`src/rtl/spi_pkg.sv`:
```
// Shared SPI definitions: register maps for master and slave, slave STATUS layout,
// frame size and slave state encoding.
package spi_pkg;

    localparam int unsigned FRAME_BITS = 32;
    localparam int unsigned CNT_W      = $clog2(FRAME_BITS);
    localparam int unsigned ADDR_W     = 2;
    localparam int unsigned DATA_W     = 32;

    // spi_master register map
    localparam logic [ADDR_W-1:0] SLAVE_SELECT = 2'd0;
    localparam logic [ADDR_W-1:0] DATA_OUT     = 2'd1;
    localparam logic [ADDR_W-1:0] DATA_IN      = 2'd2;

    // spi_slave register map
    localparam logic [ADDR_W-1:0] STATUS  = 2'd0;
    localparam logic [ADDR_W-1:0] RX_DATA = 2'd1;
    localparam logic [ADDR_W-1:0] TX_DATA = 2'd2;
    localparam logic [ADDR_W-1:0] CONTROL = 2'd3;

    localparam int unsigned ST_RX_VALID   = 0;
    localparam int unsigned ST_OVERRUN    = 1;
    localparam int unsigned ST_TX_PENDING = 2;
    localparam int unsigned ST_BUSY       = 3;
    localparam int unsigned ST_ABORT      = 4;

    // Field order matches the ST_* bit indices (abort is the MSB).
    typedef struct packed {
        logic abort;
        logic busy;
        logic tx_pending;
        logic overrun;
        logic rx_valid;
    } status_t;

    typedef enum logic [1:0] {
        IDLE  = 2'd0,
        SHIFT = 2'd1,
        DONE  = 2'd2
    } slave_state_e;

    function automatic logic [DATA_W-1:0] status_word(input status_t s);
        return DATA_W'(s);
    endfunction

endpackage

```
`src/rtl/spi_input_sync.sv`:
```
// Two-flop synchroniser for an asynchronous input with registered-level edge pulses.
module spi_input_sync #(
    parameter bit RESET_VAL = 1'b0
) (
    input  logic clk,
    input  logic reset,
    input  logic d,
    output logic level,
    output logic rise_c,
    output logic fall_c
);

    logic meta;
    logic sync;
    logic prev;

    always_ff @(posedge clk or posedge reset) begin
        if (reset) begin
            meta <= RESET_VAL;
            sync <= RESET_VAL;
            prev <= RESET_VAL;
        end else begin
            meta <= d;
            sync <= meta;
            prev <= sync;
        end
    end

    assign level  = sync;
    assign rise_c = sync & ~prev;
    assign fall_c = ~sync & prev;

endmodule

```
`src/rtl/spi_slave.sv`:
```
// SPI slave (CPHA=0, LSB first, 32-bit frames) with an Avalon-MM register file.
// Define SPI_SLAVE_IRQ_EN to add the irq port and CONTROL.irq_en.
module spi_slave
    import spi_pkg::*;
#(
    parameter bit CPOL = 1'b0
) (
    input  logic              clk,
    input  logic              reset,
    input  logic              sclk,
    input  logic              mosi,
    input  logic              ss_n,
    output logic              miso,
    output logic              miso_oe,
    input  logic [ADDR_W-1:0] avs_address,
    input  logic              avs_read,
    output logic [DATA_W-1:0] avs_readdata,
    input  logic              avs_write,
    input  logic [DATA_W-1:0] avs_writedata
`ifdef SPI_SLAVE_IRQ_EN
    ,
    output logic              irq
`endif
);

    logic sclk_rise_c;
    logic sclk_fall_c;
    logic ss_rise_c;
    logic ss_fall_c;
    logic mosi_s;
    logic unused_sclk_level;
    logic unused_ss_level;
    logic unused_mosi_rise;
    logic unused_mosi_fall;
    logic unused_rx_msb;

    slave_state_e          state;
    status_t               st;
    logic [DATA_W-1:0]     rx_data;
    logic [DATA_W-1:0]     tx_buf;
    logic [FRAME_BITS-1:0] rx_shift;
    logic [FRAME_BITS-1:0] tx_shift;
    logic [CNT_W-1:0]      bit_cnt;
`ifdef SPI_SLAVE_IRQ_EN
    logic                  irq_en;
`endif

    logic                  lead_c;
    logic                  trail_c;
    logic                  rd_rx_c;
    logic                  wr_c;
    logic                  last_bit_c;
    logic [CNT_W-1:0]      next_cnt_c;
    logic [FRAME_BITS-1:0] tx_load_c;
    logic [FRAME_BITS-1:0] rx_word_c;

    spi_input_sync #(.RESET_VAL(CPOL)) u_sclk_sync (
        .clk    (clk),
        .reset  (reset),
        .d      (sclk),
        .level  (unused_sclk_level),
        .rise_c (sclk_rise_c),
        .fall_c (sclk_fall_c)
    );

    spi_input_sync #(.RESET_VAL(1'b1)) u_ss_sync (
        .clk    (clk),
        .reset  (reset),
        .d      (ss_n),
        .level  (unused_ss_level),
        .rise_c (ss_rise_c),
        .fall_c (ss_fall_c)
    );

    spi_input_sync #(.RESET_VAL(1'b0)) u_mosi_sync (
        .clk    (clk),
        .reset  (reset),
        .d      (mosi),
        .level  (mosi_s),
        .rise_c (unused_mosi_rise),
        .fall_c (unused_mosi_fall)
    );

    // The final bit is taken straight from mosi_s, so rx_shift's MSB is never read back.
    assign unused_rx_msb = rx_shift[FRAME_BITS-1];

    always_comb begin
        lead_c     = CPOL ? sclk_fall_c : sclk_rise_c;
        trail_c    = CPOL ? sclk_rise_c : sclk_fall_c;
        rd_rx_c    = avs_read && (avs_address == RX_DATA);
        wr_c       = avs_write && !avs_read;
        last_bit_c = (bit_cnt == CNT_W'(FRAME_BITS - 1));
        next_cnt_c = bit_cnt + CNT_W'(1);
        tx_load_c  = st.tx_pending ? tx_buf : '0;
        rx_word_c  = {mosi_s, rx_shift[FRAME_BITS-2:0]};
    end

    // Bus updates come first so FSM-raised flags win over same-cycle clears.
    always_ff @(posedge clk or posedge reset) begin
        if (reset) begin
            state        <= IDLE;
            st           <= '0;
            rx_data      <= '0;
            tx_buf       <= '0;
            rx_shift     <= '0;
            tx_shift     <= '0;
            bit_cnt      <= '0;
            miso         <= 1'b0;
            miso_oe      <= 1'b0;
            avs_readdata <= '0;
`ifdef SPI_SLAVE_IRQ_EN
            irq_en       <= 1'b0;
            irq          <= 1'b0;
`endif
        end else begin
            if (avs_read) begin
                case (avs_address)
                    STATUS:  avs_readdata <= status_word(st);
                    RX_DATA: avs_readdata <= rx_data;
                    TX_DATA: avs_readdata <= tx_buf;
`ifdef SPI_SLAVE_IRQ_EN
                    CONTROL: avs_readdata <= DATA_W'(irq_en);
`else
                    CONTROL: avs_readdata <= '0;
`endif
                    default: avs_readdata <= '0;
                endcase
            end

            if (rd_rx_c) begin
                st.rx_valid <= 1'b0;
            end

            if (wr_c) begin
                case (avs_address)
                    STATUS: begin
                        if (avs_writedata[ST_OVERRUN]) st.overrun <= 1'b0;
                        if (avs_writedata[ST_ABORT])   st.abort   <= 1'b0;
                    end
                    TX_DATA: tx_buf <= avs_writedata;
`ifdef SPI_SLAVE_IRQ_EN
                    CONTROL: irq_en <= avs_writedata[0];
`endif
                    default: ;
                endcase
            end

            case (state)
                IDLE: begin
                    if (ss_fall_c) begin
                        tx_shift      <= tx_load_c;
                        st.tx_pending <= 1'b0;
                        miso          <= tx_load_c[0];
                        miso_oe       <= 1'b1;
                        bit_cnt       <= '0;
                        st.busy       <= 1'b1;
                        state         <= SHIFT;
                    end
                end
                SHIFT: begin
                    if (ss_rise_c) begin
                        st.abort <= 1'b1;
                        st.busy  <= 1'b0;
                        miso_oe  <= 1'b0;
                        state    <= IDLE;
                    end else if (lead_c) begin
                        rx_shift[bit_cnt] <= mosi_s;
                        if (last_bit_c) begin
                            rx_data     <= rx_word_c;
                            st.rx_valid <= 1'b1;
                            if (st.rx_valid && !rd_rx_c) st.overrun <= 1'b1;
                            state       <= DONE;
                        end
                    end else if (trail_c) begin
                        bit_cnt <= next_cnt_c;
                        miso    <= tx_shift[next_cnt_c];
                    end
                end
                DONE: begin
                    if (ss_rise_c) begin
                        miso_oe <= 1'b0;
                        st.busy <= 1'b0;
                        state   <= IDLE;
                    end
                end
                default: state <= IDLE;
            endcase

            // A TX_DATA write in the frame-start cycle stays pending for the next frame.
            if (wr_c && (avs_address == TX_DATA)) begin
                st.tx_pending <= 1'b1;
            end

`ifdef SPI_SLAVE_IRQ_EN
            irq <= irq_en & (st.rx_valid | st.overrun | st.abort);
`endif
        end
    end

endmodule

```
`config.mk`:
```
export PLATFORM = ihp-sg13g2
export DESIGN_NAME = spi_slave
export DESIGN_NICKNAME = d
export VERILOG_FILES = /design/src/rtl/spi_pkg.sv /design/src/rtl/spi_input_sync.sv /design/src/rtl/spi_slave.sv
export SDC_FILE = /design/constraint.sdc
export NUM_CORES = 1
export LEC_CHECK = 0
export ABC_AREA = 1
export BUFFER_PORTS_ARGS = -buffer_cell sg13g2_buf_2
export CORE_AREA = 18 18 198 201
export CTS_CLUSTER_SIZE = 5
export DETAILED_ROUTE_END_ITERATION = 8
export DIE_AREA = 0 0 216 219
export PLACE_DENSITY = 0.74
export SLEW_MARGIN = 30
export SYNTH_ARGS = -nofsm -noshare
export SYNTH_HDL_FRONTEND = slang
export SYNTH_SLANG_ARGS = --single-unit
```
`constraint.sdc`:
```
create_clock -name clk -period 7.7 [get_ports clk]
set_input_delay 1.54 -clock clk [delete_from_list [all_inputs] [get_ports clk]]
set_output_delay 1.54 -clock clk [all_outputs]
set_load 0.005 [all_outputs]
```
`ihp-sg13g2_excerpts/config.mk`:
```
# Excerpt of ihp-sg13g2/config.mk
# The design's config.mk overrides what is set with ?=.
export DONT_USE_CELLS += \
sg13g2_lgcp_1 \
sg13g2_sighold \
sg13g2_slgcp_1 \
sg13g2_dfrbp_2
export MIN_ROUTING_LAYER    ?= Metal2
export MAX_ROUTING_LAYER    ?= Metal5
```
`ihp-sg13g2_excerpts/tech.lef`:
```
# Excerpt of ihp-sg13g2/lef/sg13g2_tech.lef
LAYER Metal2
  TYPE ROUTING ;
  DIRECTION VERTICAL ;
  PITCH 0.48 ;
  WIDTH 0.20 ;
END Metal2
LAYER Metal3
  TYPE ROUTING ;
  DIRECTION HORIZONTAL ;
  PITCH 0.42 ;
  WIDTH 0.20 ;
END Metal3
LAYER Metal4
  TYPE ROUTING ;
  DIRECTION VERTICAL ;
  PITCH 0.48 ;
  WIDTH 0.20 ;
END Metal4
LAYER Metal5
  TYPE ROUTING ;
  DIRECTION HORIZONTAL ;
  PITCH 0.42 ;
  WIDTH 0.20 ;
END Metal5
# Excerpt of ihp-sg13g2/lef/sg13g2_stdcell.lef
SITE CoreSite
  CLASS CORE ;
  SIZE 0.48 BY 3.78 ;
END CoreSite
```
`ihp-sg13g2_excerpts/setRC.tcl`:
```
# Excerpt of ihp-sg13g2/setRC.tcl
# Resistance in kohm and capacitance in pF, per um of wire. Final timing uses extracted values instead.
set_layer_rc -layer Metal2 -resistance 2.53519E-03 -capacitance 1.69121E-04
set_layer_rc -layer Metal3 -resistance 1.54329E-03 -capacitance 1.82832E-04
set_layer_rc -layer Metal4 -resistance 6.31424E-04 -capacitance 1.66454E-04
set_layer_rc -layer Metal5 -resistance 6.84051E-04 -capacitance 8.57431E-05
set_wire_rc -signal -resistance 2.07259E-03 -capacitance 1.73072E-04
set_wire_rc -clock -resistance 2.48603E-03 -capacitance 1.44812E-04
```
`ihp-sg13g2_excerpts/cells.lib`:
```
/* An excerpt, not the whole library; the values are those that the flow read. It holds, for a
   selection of cell families, the type with the most total area after synthesis of the first run.
   Some cells of the worst setup path after synthesis of the first run are included. Delay tables
   are given for some arcs of that path, cut to the rows and columns near its slews and loads. Where
   several tables fit an arc's edges, the slowest sets its delay; tables that set no delay on this
   path are left out. Further tables are examples, with their first few index points only. Other
   cells, attributes and tables are omitted. */
/* ihp-sg13g2/lib/sg13g2_stdcell_typ_1p20V_25C.lib */
library (sg13g2_stdcell_typ_1p20V_25C) {
  delay_model : table_lookup;
  capacitive_load_unit (1,pf);
  leakage_power_unit : "1pW";
  time_unit : "1ns";
  voltage_unit : "1V";
  nom_temperature : 25;
  nom_voltage : 1.2;
  operating_conditions (sg13g2_stdcell_typ_1p20V_25C) {
    process : 1;
    temperature : 25;
    voltage : 1.2;
  }
  power_lut_template (POWER_7x7ds1) {
    variable_1 : input_transition_time;
    variable_2 : total_output_net_capacitance;
  }
  lu_table_template (TIMING_DELAY_7x7ds1) {
    variable_1 : input_net_transition;
    variable_2 : total_output_net_capacitance;
  }
  power_lut_template (passive_POWER_7x1ds1) {
    variable_1 : input_transition_time;
  }
  cell (sg13g2_a22oi_1) {
    area : 10.8486;
    cell_leakage_power : 138.865;
    pin (Y) {
      direction : "output";
      function : "!((A1*A2)+(B1*B2))";
    }
    pin (A1) {
      direction : "input";
      capacitance : 0.00310361;
      rise_capacitance : 0.00308057;
      fall_capacitance : 0.00312665;
    }
    pin (A2) {
      direction : "input";
      capacitance : 0.00309569;
      rise_capacitance : 0.00314706;
      fall_capacitance : 0.00304433;
    }
    pin (B1) {
      direction : "input";
      capacitance : 0.00303787;
      rise_capacitance : 0.00317505;
      fall_capacitance : 0.0029007;
    }
    pin (B2) {
      direction : "input";
      capacitance : 0.00301539;
      rise_capacitance : 0.00307879;
      fall_capacitance : 0.002952;
    }
  }
  cell (sg13g2_buf_1) {
    area : 7.2576;
    pin (X) {
      direction : "output";
      function : "A";
      timing () {
        related_pin : "A";
        timing_sense : positive_unate;
        timing_type : combinational;
        cell_rise (TIMING_DELAY_7x7ds1) {
          index_1 ("0.0186, 0.0966, 0.174");
          index_2 ("0.001, 0.0234, 0.039, 0.0648");
          values ( \
            "0.0497009, 0.115315, 0.158891, 0.230819", \
            "0.0829743, 0.149228, 0.192875, 0.26469", \
            "0.103788, 0.170779, 0.214343, 0.286279" \
          );
        }
      }
    }
    pin (A) {
      direction : "input";
      capacitance : 0.00226339;
      rise_capacitance : 0.00229273;
      fall_capacitance : 0.00223405;
    }
  }
  cell (sg13g2_dfrbpq_1) {
    area : 48.9888;
    cell_leakage_power : 510.516;
    pin (Q) {
      direction : "output";
      function : "IQ";
    }
    pin (CLK) {
      direction : "input";
      capacitance : 0.00276968;
      rise_capacitance : 0.00296935;
      fall_capacitance : 0.00253673;
      internal_power () {
        rise_power (passive_POWER_7x1ds1) {
          index_1 ("0.0186, 0.0966, 0.174");
          values ( \
            "0.0110468, 0.0106605, 0.0106869" \
          );
        }
      }
    }
    pin (D) {
      direction : "input";
      capacitance : 0.00141962;
      rise_capacitance : 0.00140953;
      fall_capacitance : 0.00142972;
    }
    pin (RESET_B) {
      direction : "input";
      capacitance : 0.00508666;
      rise_capacitance : 0.00509659;
      fall_capacitance : 0.00507838;
    }
    ff (IQ,IQN) {
      clear : "RESET_B'";
      clocked_on : "CLK";
      next_state : "D";
    }
  }
  cell (sg13g2_mux2_1) {
    area : 18.144;
    cell_leakage_power : 246.339;
    pin (X) {
      direction : "output";
      function : "(!S*A0)+(S*A1)";
      timing () {
        related_pin : "S";
        timing_sense : negative_unate;
        timing_type : combinational;
        when : "(A0 * !A1)";
        cell_fall (TIMING_DELAY_7x7ds1) {
          index_1 ("0.174, 0.3294");
          index_2 ("0.001, 0.0234");
          values ( \
            "0.193266, 0.259153", \
            "0.223782, 0.289763" \
          );
        }
      }
      internal_power () {
        related_pin : "S";
        rise_power (POWER_7x7ds1) {
          index_1 ("0.0186, 0.0966, 0.174");
          index_2 ("0.001, 0.0234");
          values ( \
            "0.00907677, 0.00945737", \
            "0.00898543, 0.00934673", \
            "0.00895423, 0.00924473" \
          );
        }
      }
    }
    pin (A0) {
      direction : "input";
      capacitance : 0.00278055;
      rise_capacitance : 0.00282301;
      fall_capacitance : 0.00273808;
    }
    pin (A1) {
      direction : "input";
      capacitance : 0.00288461;
      rise_capacitance : 0.0029269;
      fall_capacitance : 0.00284232;
    }
    pin (S) {
      direction : "input";
      capacitance : 0.00505031;
      rise_capacitance : 0.00509659;
      fall_capacitance : 0.00500403;
    }
  }
  cell (sg13g2_nand2_1) {
    area : 7.2576;
    cell_leakage_power : 81.2456;
    pin (Y) {
      direction : "output";
      function : "!(A*B)";
      timing () {
        related_pin : "B";
        timing_sense : negative_unate;
        timing_type : combinational;
        cell_rise (TIMING_DELAY_7x7ds1) {
          index_1 ("0.0186, 0.0966, 0.174");
          index_2 ("0.001, 0.0234, 0.039");
          values ( \
            "0.0264791, 0.090237, 0.133536", \
            "0.0522366, 0.133473, 0.178013", \
            "0.0659379, 0.1681, 0.217453" \
          );
        }
      }
    }
    pin (A) {
      direction : "input";
      capacitance : 0.00288593;
      rise_capacitance : 0.00292764;
      fall_capacitance : 0.00284422;
    }
    pin (B) {
      direction : "input";
      capacitance : 0.00297812;
      rise_capacitance : 0.00309603;
      fall_capacitance : 0.0028602;
    }
  }
  cell (sg13g2_nor2b_1) {
    area : 9.072;
    pin (Y) {
      direction : "output";
      function : "!(A+!B_N)";
      timing () {
        related_pin : "A";
        timing_sense : negative_unate;
        timing_type : combinational;
        cell_fall (TIMING_DELAY_7x7ds1) {
          index_1 ("0.0186, 0.0966, 0.174");
          index_2 ("0.001, 0.0234");
          values ( \
            "0.0218649, 0.0737125", \
            "0.0430792, 0.119788", \
            "0.0544813, 0.15415" \
          );
        }
      }
    }
    pin (A) {
      direction : "input";
      capacitance : 0.00292348;
      rise_capacitance : 0.00299738;
      fall_capacitance : 0.00284958;
    }
    pin (B_N) {
      direction : "input";
      capacitance : 0.00226593;
      rise_capacitance : 0.00229613;
      fall_capacitance : 0.00223574;
    }
  }
  cell (sg13g2_o21ai_1) {
    area : 9.072;
    cell_leakage_power : 126.64;
    pin (Y) {
      direction : "output";
      function : "!((A1+A2)*B1)";
    }
    pin (A1) {
      direction : "input";
      capacitance : 0.00337155;
      rise_capacitance : 0.00346418;
      fall_capacitance : 0.00327892;
    }
    pin (A2) {
      direction : "input";
      capacitance : 0.0033406;
      rise_capacitance : 0.00352754;
      fall_capacitance : 0.00315366;
    }
    pin (B1) {
      direction : "input";
      capacitance : 0.00320963;
      rise_capacitance : 0.00329962;
      fall_capacitance : 0.00311964;
    }
  }
}
```
# --- Word level (Yosys, flattened, before mapping) ---
# Cells that the tools add are included.
classes:
  n_addsub: 1
  magnitude_cmp: 3
  eq_ne: 15
  mux: 44
  n_bitwise: 9
  n_reduce_logical: 24
op_table:
  columns: ["cell", "n"]
  rows:
  - ["case mux 32 bit (4 select lines)", 1]
  - ["bitwise mux 32 bit", 1]
  - ["2-to-1 mux 32 bit", 1]
  - ["2-to-1 mux 2 bit", 11]
  - ["2-to-1 mux 5 bit", 4]
  - ["2-to-1 mux 1 bit", 19]
  - ["< comparator 5 x 6 -> 1 bit (second input constant)", 2]
  - ["inequality test 2 bit (second input constant)", 6]
  - ["AND reduction 4 bit", 3]
  - ["case mux 5 bit (2 select lines)", 1]
  - ["nonzero test 2 bit", 4]
  - ["== test 2 bit (second input constant)", 3]
  - ["inequality test 3 bit (second input constant)", 2]
  - ["case mux 2 bit (3 select lines)", 1]
  - ["AND reduction 2 bit", 3]
  - ["AND reduction 3 bit", 2]
  - ["adder 5 x 1 -> 5 bit (second input constant)", 1]
  - ["binary-select mux 1 bit (select 5 bit)", 1]
  - ["demux 1 bit (select 5 bit)", 1]
  - ["== test 5 bit (second input constant)", 1]
  - [">= comparator 5 x 1 -> 1 bit (second input constant)", 1]
  - ["logical AND 1 bit", 5]
  - ["NOT 1 bit", 5]
  - ["AND reduction 5 bit", 1]
  - ["9 further kinds", 16]
word_totals:
  ff_bits: 182
  input_bits: 41
  elab_cells: 118

# --- Logic depth before layout (Yosys ltp) ---
# Gate-level depths: netlist of the first run.
logic_depth:
  depth_word: 9
  depth_mapped: 13
  depth_no_buf: 12

# --- Hierarchy ---
# From an unflattened synthesis of the first run, not the netlist that was laid out.
unflattened:
  hier_cells: 769
  hier_area_um2: 14334.1
by_module_without_submodules:
  columns: ["module", "n_inst", "cells_per_inst", "area_per_inst_um2", "seq_area_each_um2"]
  rows:
  - ["spi_slave", 1, 744, 13759.0, 8475.1]
  - ["spi_input_sync at u_mosi_sync ...", 2, 8, 188.7, 147.0]
  - ["spi_input_sync at u_ss_sync", 1, 9, 197.8, 147.0]

# --- Worst setup path before layout of the first run ---
# No wires, ideal clock.
synth_timing:
  path_type: "input port to flip-flop"
  from: "input avs_read"
  to: "register tx_buf[0]"
  arrival_time_ns: 2.271
  required_ns: 7.578
  slack_ns: 5.307
  cell_stages: 6
  n_path_buf: 3
  cell_sequence: "buf_1 -> nor2b_1 -> nand2_1 -> buf_1 -> buf_1 -> mux2_1"
synth_via:
  elab_chain_cells: 3
synth_rtl:
  columns: ["element", "line_no", "source"]
  rows:
  - ["start, declared", "spi_slave.sv:16", "input logic avs_read,"]
  - ["zero test 1 bit", "spi_slave.sv:91", "wr_c = avs_write && !avs_read;"]
  - ["logical AND 1 bit", "spi_slave.sv:91", null]
  - ["AND reduction 2 bit (no source line)", null, null]
  - ["end signal, assigned", "spi_slave.sv:140", "TX_DATA: tx_buf <= avs_writedata;"]
  - ["end, declared", "spi_slave.sv:40", "logic [DATA_W-1:0] tx_buf;"]
# No other way between the ends.
# A chain may end at the register's enable or synchronous reset.

# --- Use of the excerpt's cells after synthesis of the first run ---
synth_cell_usage:
  columns: ["cell", "n", "total_area_um2"]
  rows:
  - ["dfrbpq_1", 181, 8867.0]
  - ["mux2_1", 61, 1106.8]
  - ["nand2_1", 151, 1095.9]
  - ["o21ai_1", 82, 743.9]
  - ["a22oi_1", 38, 412.2]
  - ["buf_1", 27, 196.0]
  - ["nor2b_1", 2, 18.1]
  - ["types not in the excerpt (16)", 213, 1845.2]
  - ["all cells", 755, 14285.1]

# --- Cell delays on the worst setup path before layout of the first run ---
# No wires, ideal clock.
synth_launch:
  path_type: "input port to flip-flop"
  port_arrival_ns: 1.5400
synth_arcs:
  columns: ["cell", "arc", "edges", "input_transition_ns", "load_pF", "arc_delay_ns", "t_out_ns"]
  rows:
  - ["buf_1", "A to X", "rise to rise", 0.0000, 0.0167, 0.0877, 1.6277]
  - ["nor2b_1", "A to Y", "rise to fall", 0.0769, 0.0057, 0.0525, 1.6802]
  - ["nand2_1", "B to Y", "fall to rise", 0.0361, 0.0023, 0.0362, 1.7164]
  - ["buf_1", "A to X", "rise to rise", 0.0269, 0.0331, 0.1460, 1.8624]
  - ["buf_1", "A to X", "rise to rise", 0.1428, 0.0417, 0.2132, 2.0756]
  - ["mux2_1", "S to X", "rise to fall", 0.1779, 0.0014, 0.1953, 2.2709]
synth_capture:
  arrival_time_ns: 2.2709
  required_ns: 7.5782
  slack_ns: 5.3073

==> impl_metrics.env, run 1 <==
export IMPL_status="finished, violations left"
export IMPL_violations="fanout limit"
export IMPL_crit_chain="buf_2 -> inv_1 -> buf_1 -> buf_1 -> buf_1 -> buf_1 -> buf_1"
export IMPL_metal4WireLength_um=982
export IMPL_synthDominantCellAreaShare=0.621
export IMPL_cp_end_kind="asynchronous set/reset pin"
export IMPL_grt_max_degree=17
export IMPL_antenna_left=0
export IMPL_rsz0062_at_grt="false"
export IMPL_routed_wl_mm=25.9
export IMPL_final_area_mm2=0.0166
export IMPL_crit_path_max_incr_delay_ps=250
export IMPL_drv_fanout=1
export IMPL_cpMaxStageDelayCell="buf_1"
export IMPL_grt_pass1_vias=5916
export IMPL_diodes=0
export IMPL_fin_nets=956
export IMPL_min_path_type="reg -> reg"
export IMPL_metal2_usage=0.182
export IMPL_hold_viol=0
export IMPL_ys_types=23
export IMPL_final_cell_mix="dfrbpq_1 (181), nand2_1 (151), o21ai_1 (82)"
export IMPL_p_leak_uw=1.11
export IMPL_antenna_found_initial=0
export IMPL_grt_busiest_layer="Metal2"
export IMPL_io_pins=75
export IMPL_rows=48
export IMPL_dr_first_iter_drc_count=370
export IMPL_wl_metal3_mm=12.0
export IMPL_grt_use_total=0.0744
export IMPL_clkTransAtPathRegs_ps=30
export IMPL_syn_inst=755
export IMPL_ys_seq_area_frac=0.621
export IMPL_wl_per_cell_um=28.1
export IMPL_dieArea_mm2=0.0473
export IMPL_worst_pin_slew_ps=400
export IMPL_root_buffer="buf_8"
export IMPL_h_tree_depth=5
export IMPL_grt_pass1_wl_mm=40.5
export IMPL_syn_nets=796
export IMPL_dpl_hpwl_mm=19.6
export IMPL_first_pass_iters=4
export IMPL_finClkSkew_ps=10.4
export IMPL_timing_final_crit_share=0.349
export IMPL_clock_latency_ps=370
export IMPL_crit_top_cell="buf_1"
export IMPL_vias_per_cell=6.29
export IMPL_crit_family="buffers and inverters"
export IMPL_synth_area_mm2=0.0143
export IMPL_cts_tree="done"
export IMPL_drv_slew=0
export IMPL_synth_top_cell_by_area="dfrbpq_1"
export IMPL_cts_hold_buffers=0
export IMPL_drive_gt1_frac=0.153
export IMPL_placed_area_mm2=0.0151
export IMPL_cap_violations=0
export IMPL_avgSynthCellArea_um2=18.9
export IMPL_cp_arrival_ps=2870
export IMPL_postCtsSetupBuffers=0
export IMPL_cp_buffers_inverters=7
export IMPL_die_w_um=216
export IMPL_port_buffer_count=74
export IMPL_peakVddDrop_v=0.00252
export IMPL_worstSetupPathType="in -> async"
export IMPL_slew_headroom=0.841
export IMPL_setup_tns_ps=0
export IMPL_cp_required_ps=7890
export IMPL_timing_fmax_mhz=373
export IMPL_grt_use_metal4=0
export IMPL_cts_buffer_depth=3
export IMPL_critPathLaunchType="primary input"
export IMPL_vias=5812
export IMPL_wl_metal2_mm=13.0
export IMPL_ys_top_cells_by_area="dfrbpq_1 (62%), mux2_1 (7.7%), nand2_1 (7.7%)"
export IMPL_grt_overflow=0
export IMPL_area_growth_pct=16.3
export IMPL_grtUsagemetal3=0.122
export IMPL_ys_warnings_count=1
export IMPL_critPathMaxFanout=8
export IMPL_initial_utilization=0.439
export IMPL_ys_ff_latch=181
export IMPL_power_density_mw_per_mm2=157
export IMPL_final_common_cell="dfrbpq_1"
export IMPL_tap_cells=0
export IMPL_finalCriticalPeriod_ps=2680
export IMPL_numCtsBuffers=49
export IMPL_die_y_um=219
export IMPL_setup_viol_count_final=0
export IMPL_globalplace_congestion=0.521
export IMPL_core_area_mm2=0.0326
export IMPL_drcViolationCount=0
export IMPL_ctsResizeCount=0
export IMPL_cts_sinks=181
cells in the mapped netlist, drive strengths merged:
library cell    n
a21o            2
a21oi          12
a22oi          38
buf            42
dfrbpq        181
inv            67
mux2           61
nand2         154
nand2b          2
nand3          74
nor2           29
nor2b           2
nor3            9
o21ai          82
stage by stage:
stage               setup WS [ps]  total power [µW]  std cells  hold WS (ps)   util
floorplan                    2880              1630        755           184      -
global placement             4670              1710        864           185  0.462
detailed placement           4630              1710        864           186  0.462
CTS                          5020              2620        924           193  0.510
global route                 4900              2700        924           195  0.510
finish                       5020              2610        924           192  0.510
cell type report:
type / instances / area [µm²]
fill: 1766 / 16000
clock inverter: 11 / 59.9
sequential: 181 / 8870
timing repair buffer: 151 / 1230
multi-input combinational: 465 / 4570
clock buffer: 49 / 1500
inverter: 67 / 379
routing by layer:
metal | up-vias | part of all wire
Metal5 | - | 0
Metal4 | 0 | 0.038
Metal3 | 174 | 0.46
Metal2 | 2607 | 0.50
Metal1 | 3031 | -
where the power goes:
group | internal (µW) | switching, µW | total, µW
logic | 84.9 | 130 | 215
registers | 1420 | 60.0 | 1480
clock network | 620 | 290 | 911
total | 2130 | 480 | 2610
logic make-up after synthesis:
family	Yosys count	synth area share
AO/OA/AOI/OAI	134	0.0903
buffers and inverters	109	0.0592
flip-flops	181	0.621
multiplexers	61	0.0775
AND/OR/NAND/NOR	270	0.152
sequential cells by signal, summed over array words and instances (netlist names), 2 cells and up:
name          cells
tx_shift         32
rx_data          32
rx_shift         31
tx_buf           32
state             2
st                5
avs_readdata     32
bit_cnt           5
path summary, 6_finish.rpt:
path	cells after the start	end	startpoint	slack, ps
worst max-delay path	7	u_ss_sync.level$_DFF_PP1_	reset	5020
worst min-delay path	0	u_mosi_sync.level$_DFF_PP0_	u_mosi_sync.meta$_DFF_PP0_	190
worst max register to register	10	rx_data[21]$_DFFE_PP0P_	state[0]$_DFFE_PP0P_	5910
worst min register to register	0	u_mosi_sync.level$_DFF_PP0_	u_mosi_sync.meta$_DFF_PP0_	190
max in group clk	9	tx_buf[20]$_DFFE_PP0P_	avs_address[0]	5190
min in group asynchronous	2	rx_shift[13]$_DFFE_PP0P_	reset	1500
Power figures use the tool's default switching activity.
==> inputs of run 2 (changes only) <==
Settings changed: PLACE_DENSITY 0.74 to 0.76.
Clock period 7.7 ns to 2.25 ns, I/O delays scaled along.
==> impl_metrics.env, run 2 (synthesized netlist as in run 1, its figures left out) <==
export IMPL_port_buffer_count=74
export IMPL_final_common_cell="dfrbpq_1"
export IMPL_final_cell_mix="dfrbpq_1 (181), nand2_1 (151), o21ai_1 (82), buf_1 (82), buf_2 (77)"
export IMPL_crit_chain="buf_1 -> buf_1 -> nand3_1 -> nand2_1 -> inv_2 -> nor3_1 -> nand2b_1 -> nand3_1 -> nand2_1 -> nand2_1 -> nand2_1 -> nand2_1"
export IMPL_initial_utilization=0.439
export IMPL_fin_nets=965
export IMPL_postCtsSetupBuffers=0
export IMPL_rsz0062_at_grt="false"
export IMPL_drcViolationCount=0
export IMPL_min_path_type="in -> reg"
export IMPL_numCtsBuffers=49
export IMPL_crit_top_cell="nand2_1"
export IMPL_hold_start="sclk"
export IMPL_die_w_um=216
export IMPL_timing_final_crit_share=0.672
export IMPL_drv_slew=0
export IMPL_grt_pass1_vias=5980
export IMPL_worst_pin_slew_ps=408
export IMPL_clkTransAtPathRegs_ps=30
export IMPL_worstSetupPathType="reg -> reg"
export IMPL_hold_viol=0
export IMPL_tap_cells=0
export IMPL_cp_buffers_inverters=3
export IMPL_io_pins=75
export IMPL_cts_tree="done"
export IMPL_wl_per_cell_um=28.9
export IMPL_cts_sinks=181
export IMPL_worstRegToRegCells=12
export IMPL_routed_wl_mm=26.9
export IMPL_cp_startpoint="bit_cnt[1]$_DFFE_PP0P_"
export IMPL_globalplace_congestion=0.523
export IMPL_antenna_found_initial=0
export IMPL_first_pass_iters=4
export IMPL_dieArea_mm2=0.0473
export IMPL_power_density_mw_per_mm2=537
export IMPL_cpMaxStageDelayCell="dfrbpq_1"
export IMPL_grt_use_metal4=0.000563
export IMPL_dpl_hpwl_mm=20.5
export IMPL_grtUsagemetal3=0.122
export IMPL_crit_family="simple AND/OR/NAND/NOR gates"
export IMPL_metal2_usage=0.191
export IMPL_critPathLaunchType="flop"
export IMPL_root_buffer="buf_8"
export IMPL_grt_use_total=0.0764
export IMPL_hold_depth=1
export IMPL_placedCellCount=873
export IMPL_setup_viol_count_final=0
export IMPL_post_layout_nonfiller_instances=933
export IMPL_p_leak_uw=1.10
export IMPL_vias=5887
export IMPL_h_tree_depth=5
export IMPL_cp_arrival_ps=1770
export IMPL_cts_hold_buffers=0
export IMPL_setup_tns_ps=0
export IMPL_slew_headroom=0.837
export IMPL_die_y_um=219
export IMPL_dr_first_iter_drc_count=278
export IMPL_drive_gt1_frac=0.156
export IMPL_antenna_left=0
export IMPL_rows=48
export IMPL_grt_busiest_layer="Metal2"
export IMPL_cap_violations=0
export IMPL_cp_required_ps=2510
export IMPL_violations="fanout limit"
export IMPL_timing_fmax_mhz=662
export IMPL_grt_pass1_wl_mm=41.5
export IMPL_peakVddDrop_v=0.00604
export IMPL_critPathMaxFanout=6
export IMPL_drv_fanout=1
export IMPL_r2r_start="bit_cnt[1]$_DFFE_PP0P_"
export IMPL_diodes=0
export IMPL_area_growth_pct=16.9
export IMPL_grt_max_degree=17
export IMPL_core_area_mm2=0.0326
export IMPL_crit_path_max_incr_delay_ps=230
export IMPL_cp_depth=12
export IMPL_clock_latency_ps=380
export IMPL_finalCriticalPeriod_ps=1510
export IMPL_vias_per_cell=6.31
export IMPL_status="finished, violations left"
export IMPL_grt_overflow=0
export IMPL_cts_buffer_depth=3
export IMPL_cp_end_kind="flop"
export IMPL_finClkSkew_ps=8.52
export IMPL_nFillCells=1779
export IMPL_ctsResizeCount=0
-- run 2: cell count changes in the layout (fill, tap and decap cells not counted) --
cell | previous run | this run
buf_1 | 77 | 82
buf_2 | 74 | 77
buf_4 | 0 | 1
inv_1 | 74 | 73
inv_2 | 2 | 3
-- run 2: final timing paths --
check	endpoint	slack, ps
setup reg to reg	miso$_DFFE_PP0P_	740
max in group asynchronous	tx_buf[23]$_DFFE_PP0P_	1200
hold reg to reg	u_ss_sync.level$_DFF_PP1_	190
setup / recovery	miso$_DFFE_PP0P_	740
hold / removal	u_sclk_sync.meta$_DFF_PP0_	160
min in group asynchronous	rx_data[31]$_DFFE_PP0P_	500
-- run 2: per-stage QoR --
step / setup slack (ps) / total power, µW / hold slack, ps / utilization / cell area, µm²
5_1_grt: 618 / 9250 / 116 / 0.513 / 16700
2_1_floorplan: 29.2 / 5560 / 184 / - / 14300
6_report: 739 / 8960 / 162 / 0.513 / 16700
3_3_place_gp: 650 / 5840 / 185 / 0.465 / 15100
3_5_place_dp: 590 / 5850 / 187 / 0.465 / 15100
4_1_cts: 782 / 8980 / 143 / 0.513 / 16700
-- run 2: area by class of cell --
class                           count  area [µm²]  area share
Clock buffer                       49        1500      0.0901
Clock inverter                     11        59.9     0.00359
Inverter                           67         381      0.0228
Multi-Input combinational cell    465        4570       0.274
Sequential cell                   181        8870       0.531
Timing Repair Buffer              160        1310      0.0784
-- run 2: per-layer routing --
| layer | wire length (µm) | vias to the layer above |
|---|---|---|
| Metal5 | 0 | - |
| Metal3 | 12200 | 127 |
| Metal2 | 13900 | 2714 |
| Metal1 | - | 3046 |
| Metal4 | 848 | 0 |
-- run 2: worst reg2reg max path, delay by kind of cell (launching register included) --
kind	cells	stage delay, ps
AND/OR/NAND/NOR	9	740
buffers and inverters	3	430
flip-flops	1	230
-- run 2: where the power goes --
part / internal [µW] / switching (µW)
clock network: 2120 / 1010
registers: 4870 / 204
logic: 296 / 453
total: 7290 / 1660
==> inputs of run 3 (changes only) <==
Clock period 2.25 ns to 1.3 ns, I/O delays scaled along.
==> impl_metrics.env, run 3 (synthesized netlist as in run 1, its figures left out) <==
export IMPL_fin_nets=996
export IMPL_timing_fmax_mhz=830
export IMPL_dr_first_iter_drc_count=326
export IMPL_worst_pin_slew_ps=386
export IMPL_rows=48
export IMPL_switching_share=0.186
export IMPL_first_pass_iters=4
export IMPL_die_y_um=219
export IMPL_cts_sinks=181
export IMPL_p_leak_uw=1.09
export IMPL_diodes=0
export IMPL_drive_gt1_frac=0.189
export IMPL_cp_end_kind="flop"
export IMPL_pwr_share_comb=0.087
export IMPL_die_w_um=216
export IMPL_numCtsBuffers=49
export IMPL_finalCriticalPeriod_ps=1200
export IMPL_cts_tree="done"
export IMPL_peakVddDrop_v=0.0181
export IMPL_cp_required_ps=1540
export IMPL_cap_violations=0
export IMPL_placedCellCount=899
export IMPL_dpl_hpwl_mm=20.8
export IMPL_worstSetupPathType="reg -> reg"
export IMPL_globalplace_congestion=0.527
export IMPL_min_path_type="in -> reg"
export IMPL_routed_wl_mm=27.4
export IMPL_drcViolationCount=0
export IMPL_tap_cells=0
export IMPL_nFillCells=1714
export IMPL_port_buffer_count=74
export IMPL_p_seq_frac=0.566
export IMPL_critPathMaxFanout=7
export IMPL_slew_headroom=0.846
export IMPL_final_common_cell="dfrbpq_1"
export IMPL_final_cell_mix="dfrbpq_1 (178), nand2_1 (149), buf_2 (95)"
export IMPL_grt_pass1_vias=6188
export IMPL_post_layout_nonfiller_instances=964
export IMPL_grtUsagemetal3=0.125
export IMPL_root_buffer="buf_8"
export IMPL_grt_overflow=0
export IMPL_final_area_mm2=0.0172
export IMPL_initial_utilization=0.439
export IMPL_fin_hold_ws_ps=77.2
export IMPL_grt_use_total=0.0780
export IMPL_power_frac_clock=0.347
export IMPL_vias=5929
export IMPL_grt_busiest_layer="Metal2"
export IMPL_p_int_uw=12700
export IMPL_metal2_usage=0.195
export IMPL_grt_pass1_wl_mm=42.5
export IMPL_core_area_mm2=0.0326
export IMPL_clock_latency_ps=380
export IMPL_p_sw_uw=2890
export IMPL_crit_path_max_incr_delay_ps=230
export IMPL_hold_viol=0
export IMPL_finClkSkew_ps=10.4
export IMPL_cts_buffer_depth=3
export IMPL_antenna_left=0
export IMPL_area_growth_pct=20.2
export IMPL_critPathLaunchType="flop"
export IMPL_crit_top_cell="nor2_2"
export IMPL_setup_tns_ps=0
export IMPL_vias_per_cell=6.15
export IMPL_fin_ws_ps=95.4
export IMPL_cp_arrival_ps=1440
export IMPL_rsz0062_at_grt="false"
export IMPL_wl_metal2_mm=13.8
export IMPL_drv_slew=0
export IMPL_wl_metal3_mm=12.4
export IMPL_crit_family="simple AND/OR/NAND/NOR gates"
export IMPL_violations="fanout limit"
export IMPL_wl_per_cell_um=28.4
export IMPL_dieArea_mm2=0.0473
export IMPL_status="finished, violations left"
export IMPL_metal4WireLength_mm=1.17
export IMPL_h_tree_depth=5
export IMPL_cpMaxStageDelayCell="buf_1"
export IMPL_timing_final_crit_share=0.927
export IMPL_drv_fanout=1
export IMPL_io_pins=75
export IMPL_clkTransAtPathRegs_ps=30
export IMPL_crit_chain="inv_4 -> nor2_2 -> inv_4 -> nor2_2 -> nand2_2 -> nor2_2 -> buf_1 -> nand2_1 -> o21ai_1"
export IMPL_grt_max_degree=17
export IMPL_setup_viol_count_final=0
export IMPL_cp_buffers_inverters=3
export IMPL_grt_use_metal4=0.0000939
export IMPL_pre_cts_ws_ps=68.9
export IMPL_antenna_found_initial=0
export IMPL_power_density_mw_per_mm2=908
export IMPL_placed_area_mm2=0.0155
==> run 3: cell types whose count changed in the layout (fill, tap and decap cells not counted), sizes merged <==
| cell | before | now |
|---|---|---|
| dlygate4sd3 | 0 | 3 |
| buf | 209 | 237 |
==> run 3: area by class of cell <==
cell class	count	area, µm²	area share
multi-input cells	465	4580	0.267
flip-flops and latches	181	8870	0.517
clock inverters	11	59.9	0.00349
clock buffers	49	1500	0.0876
inverters	67	388	0.0226
repair buffers	191	1770	0.103
==> run 3: power by group through the flow <==
| stage | logic, µW | registers (µW) | clock network [µW] |
|---|---|---|---|
| after floorplan | 931 | 8670 | 0 |
| after global placement | 1300 | 8870 | 0 |
| after detailed placement | 1320 | 8880 | 0 |
| after CTS | 1350 | 8820 | 5450 |
| after global routing | 1520 | 8890 | 5710 |
| final | 1360 | 8820 | 5420 |
==> run 3: worst register-to-register path, stage by stage (launching register included) <==
cell and delay (ps):
dfrbpq_1 210, inv_4 40, nor2_2 100, inv_4 50, nor2_2 60, nand2_2 70
nor2_2 70, buf_1 230, nand2_1 140, o21ai_1 110
==> run 3: final timing paths <==
path / from / end / slack, ps / depth (start not counted)
min in group asynchronous: reset / rx_shift[18]$_DFFE_PP0P_ / 220 / 3
min: avs_writedata[24] / tx_buf[24]$_DFFE_PP0P_ / 80 / 2
min reg2reg: u_sclk_sync.meta$_DFF_PP0_ / u_sclk_sync.level$_DFF_PP0_ / 190 / 0
max reg2reg: state[0]$_DFFE_PP0P_ / rx_shift[7]$_DFFE_PP0P_ / 100 / 9
max: state[0]$_DFFE_PP0P_ / rx_shift[7]$_DFFE_PP0P_ / 100 / 9
max in group asynchronous: reset / rx_data[31]$_DFFE_PP0P_ / 720 / 4
==> run 3: repair_timing <==
item,CTS,global route
setup endpoints to repair,0,1
setup buffers,0,2
hold endpoints to repair,3,0
resized for setup,0,8
hold buffers,3,0
==> run 3: per-layer routing <==
metal   up-vias  share of wire
Metal5        -              0
Metal4        0          0.043
Metal3      140           0.45
Metal2     2689           0.50
Metal1     3100              -
==> run 3: through the flow <==
stage | total power [µW] | utilization
final | 15600 | 0.527
after global routing | 16100 | 0.527
after CTS | 15600 | 0.526
after detailed placement | 10200 | 0.477
after global placement | 10200 | 0.477
after floorplan | 9600 | -
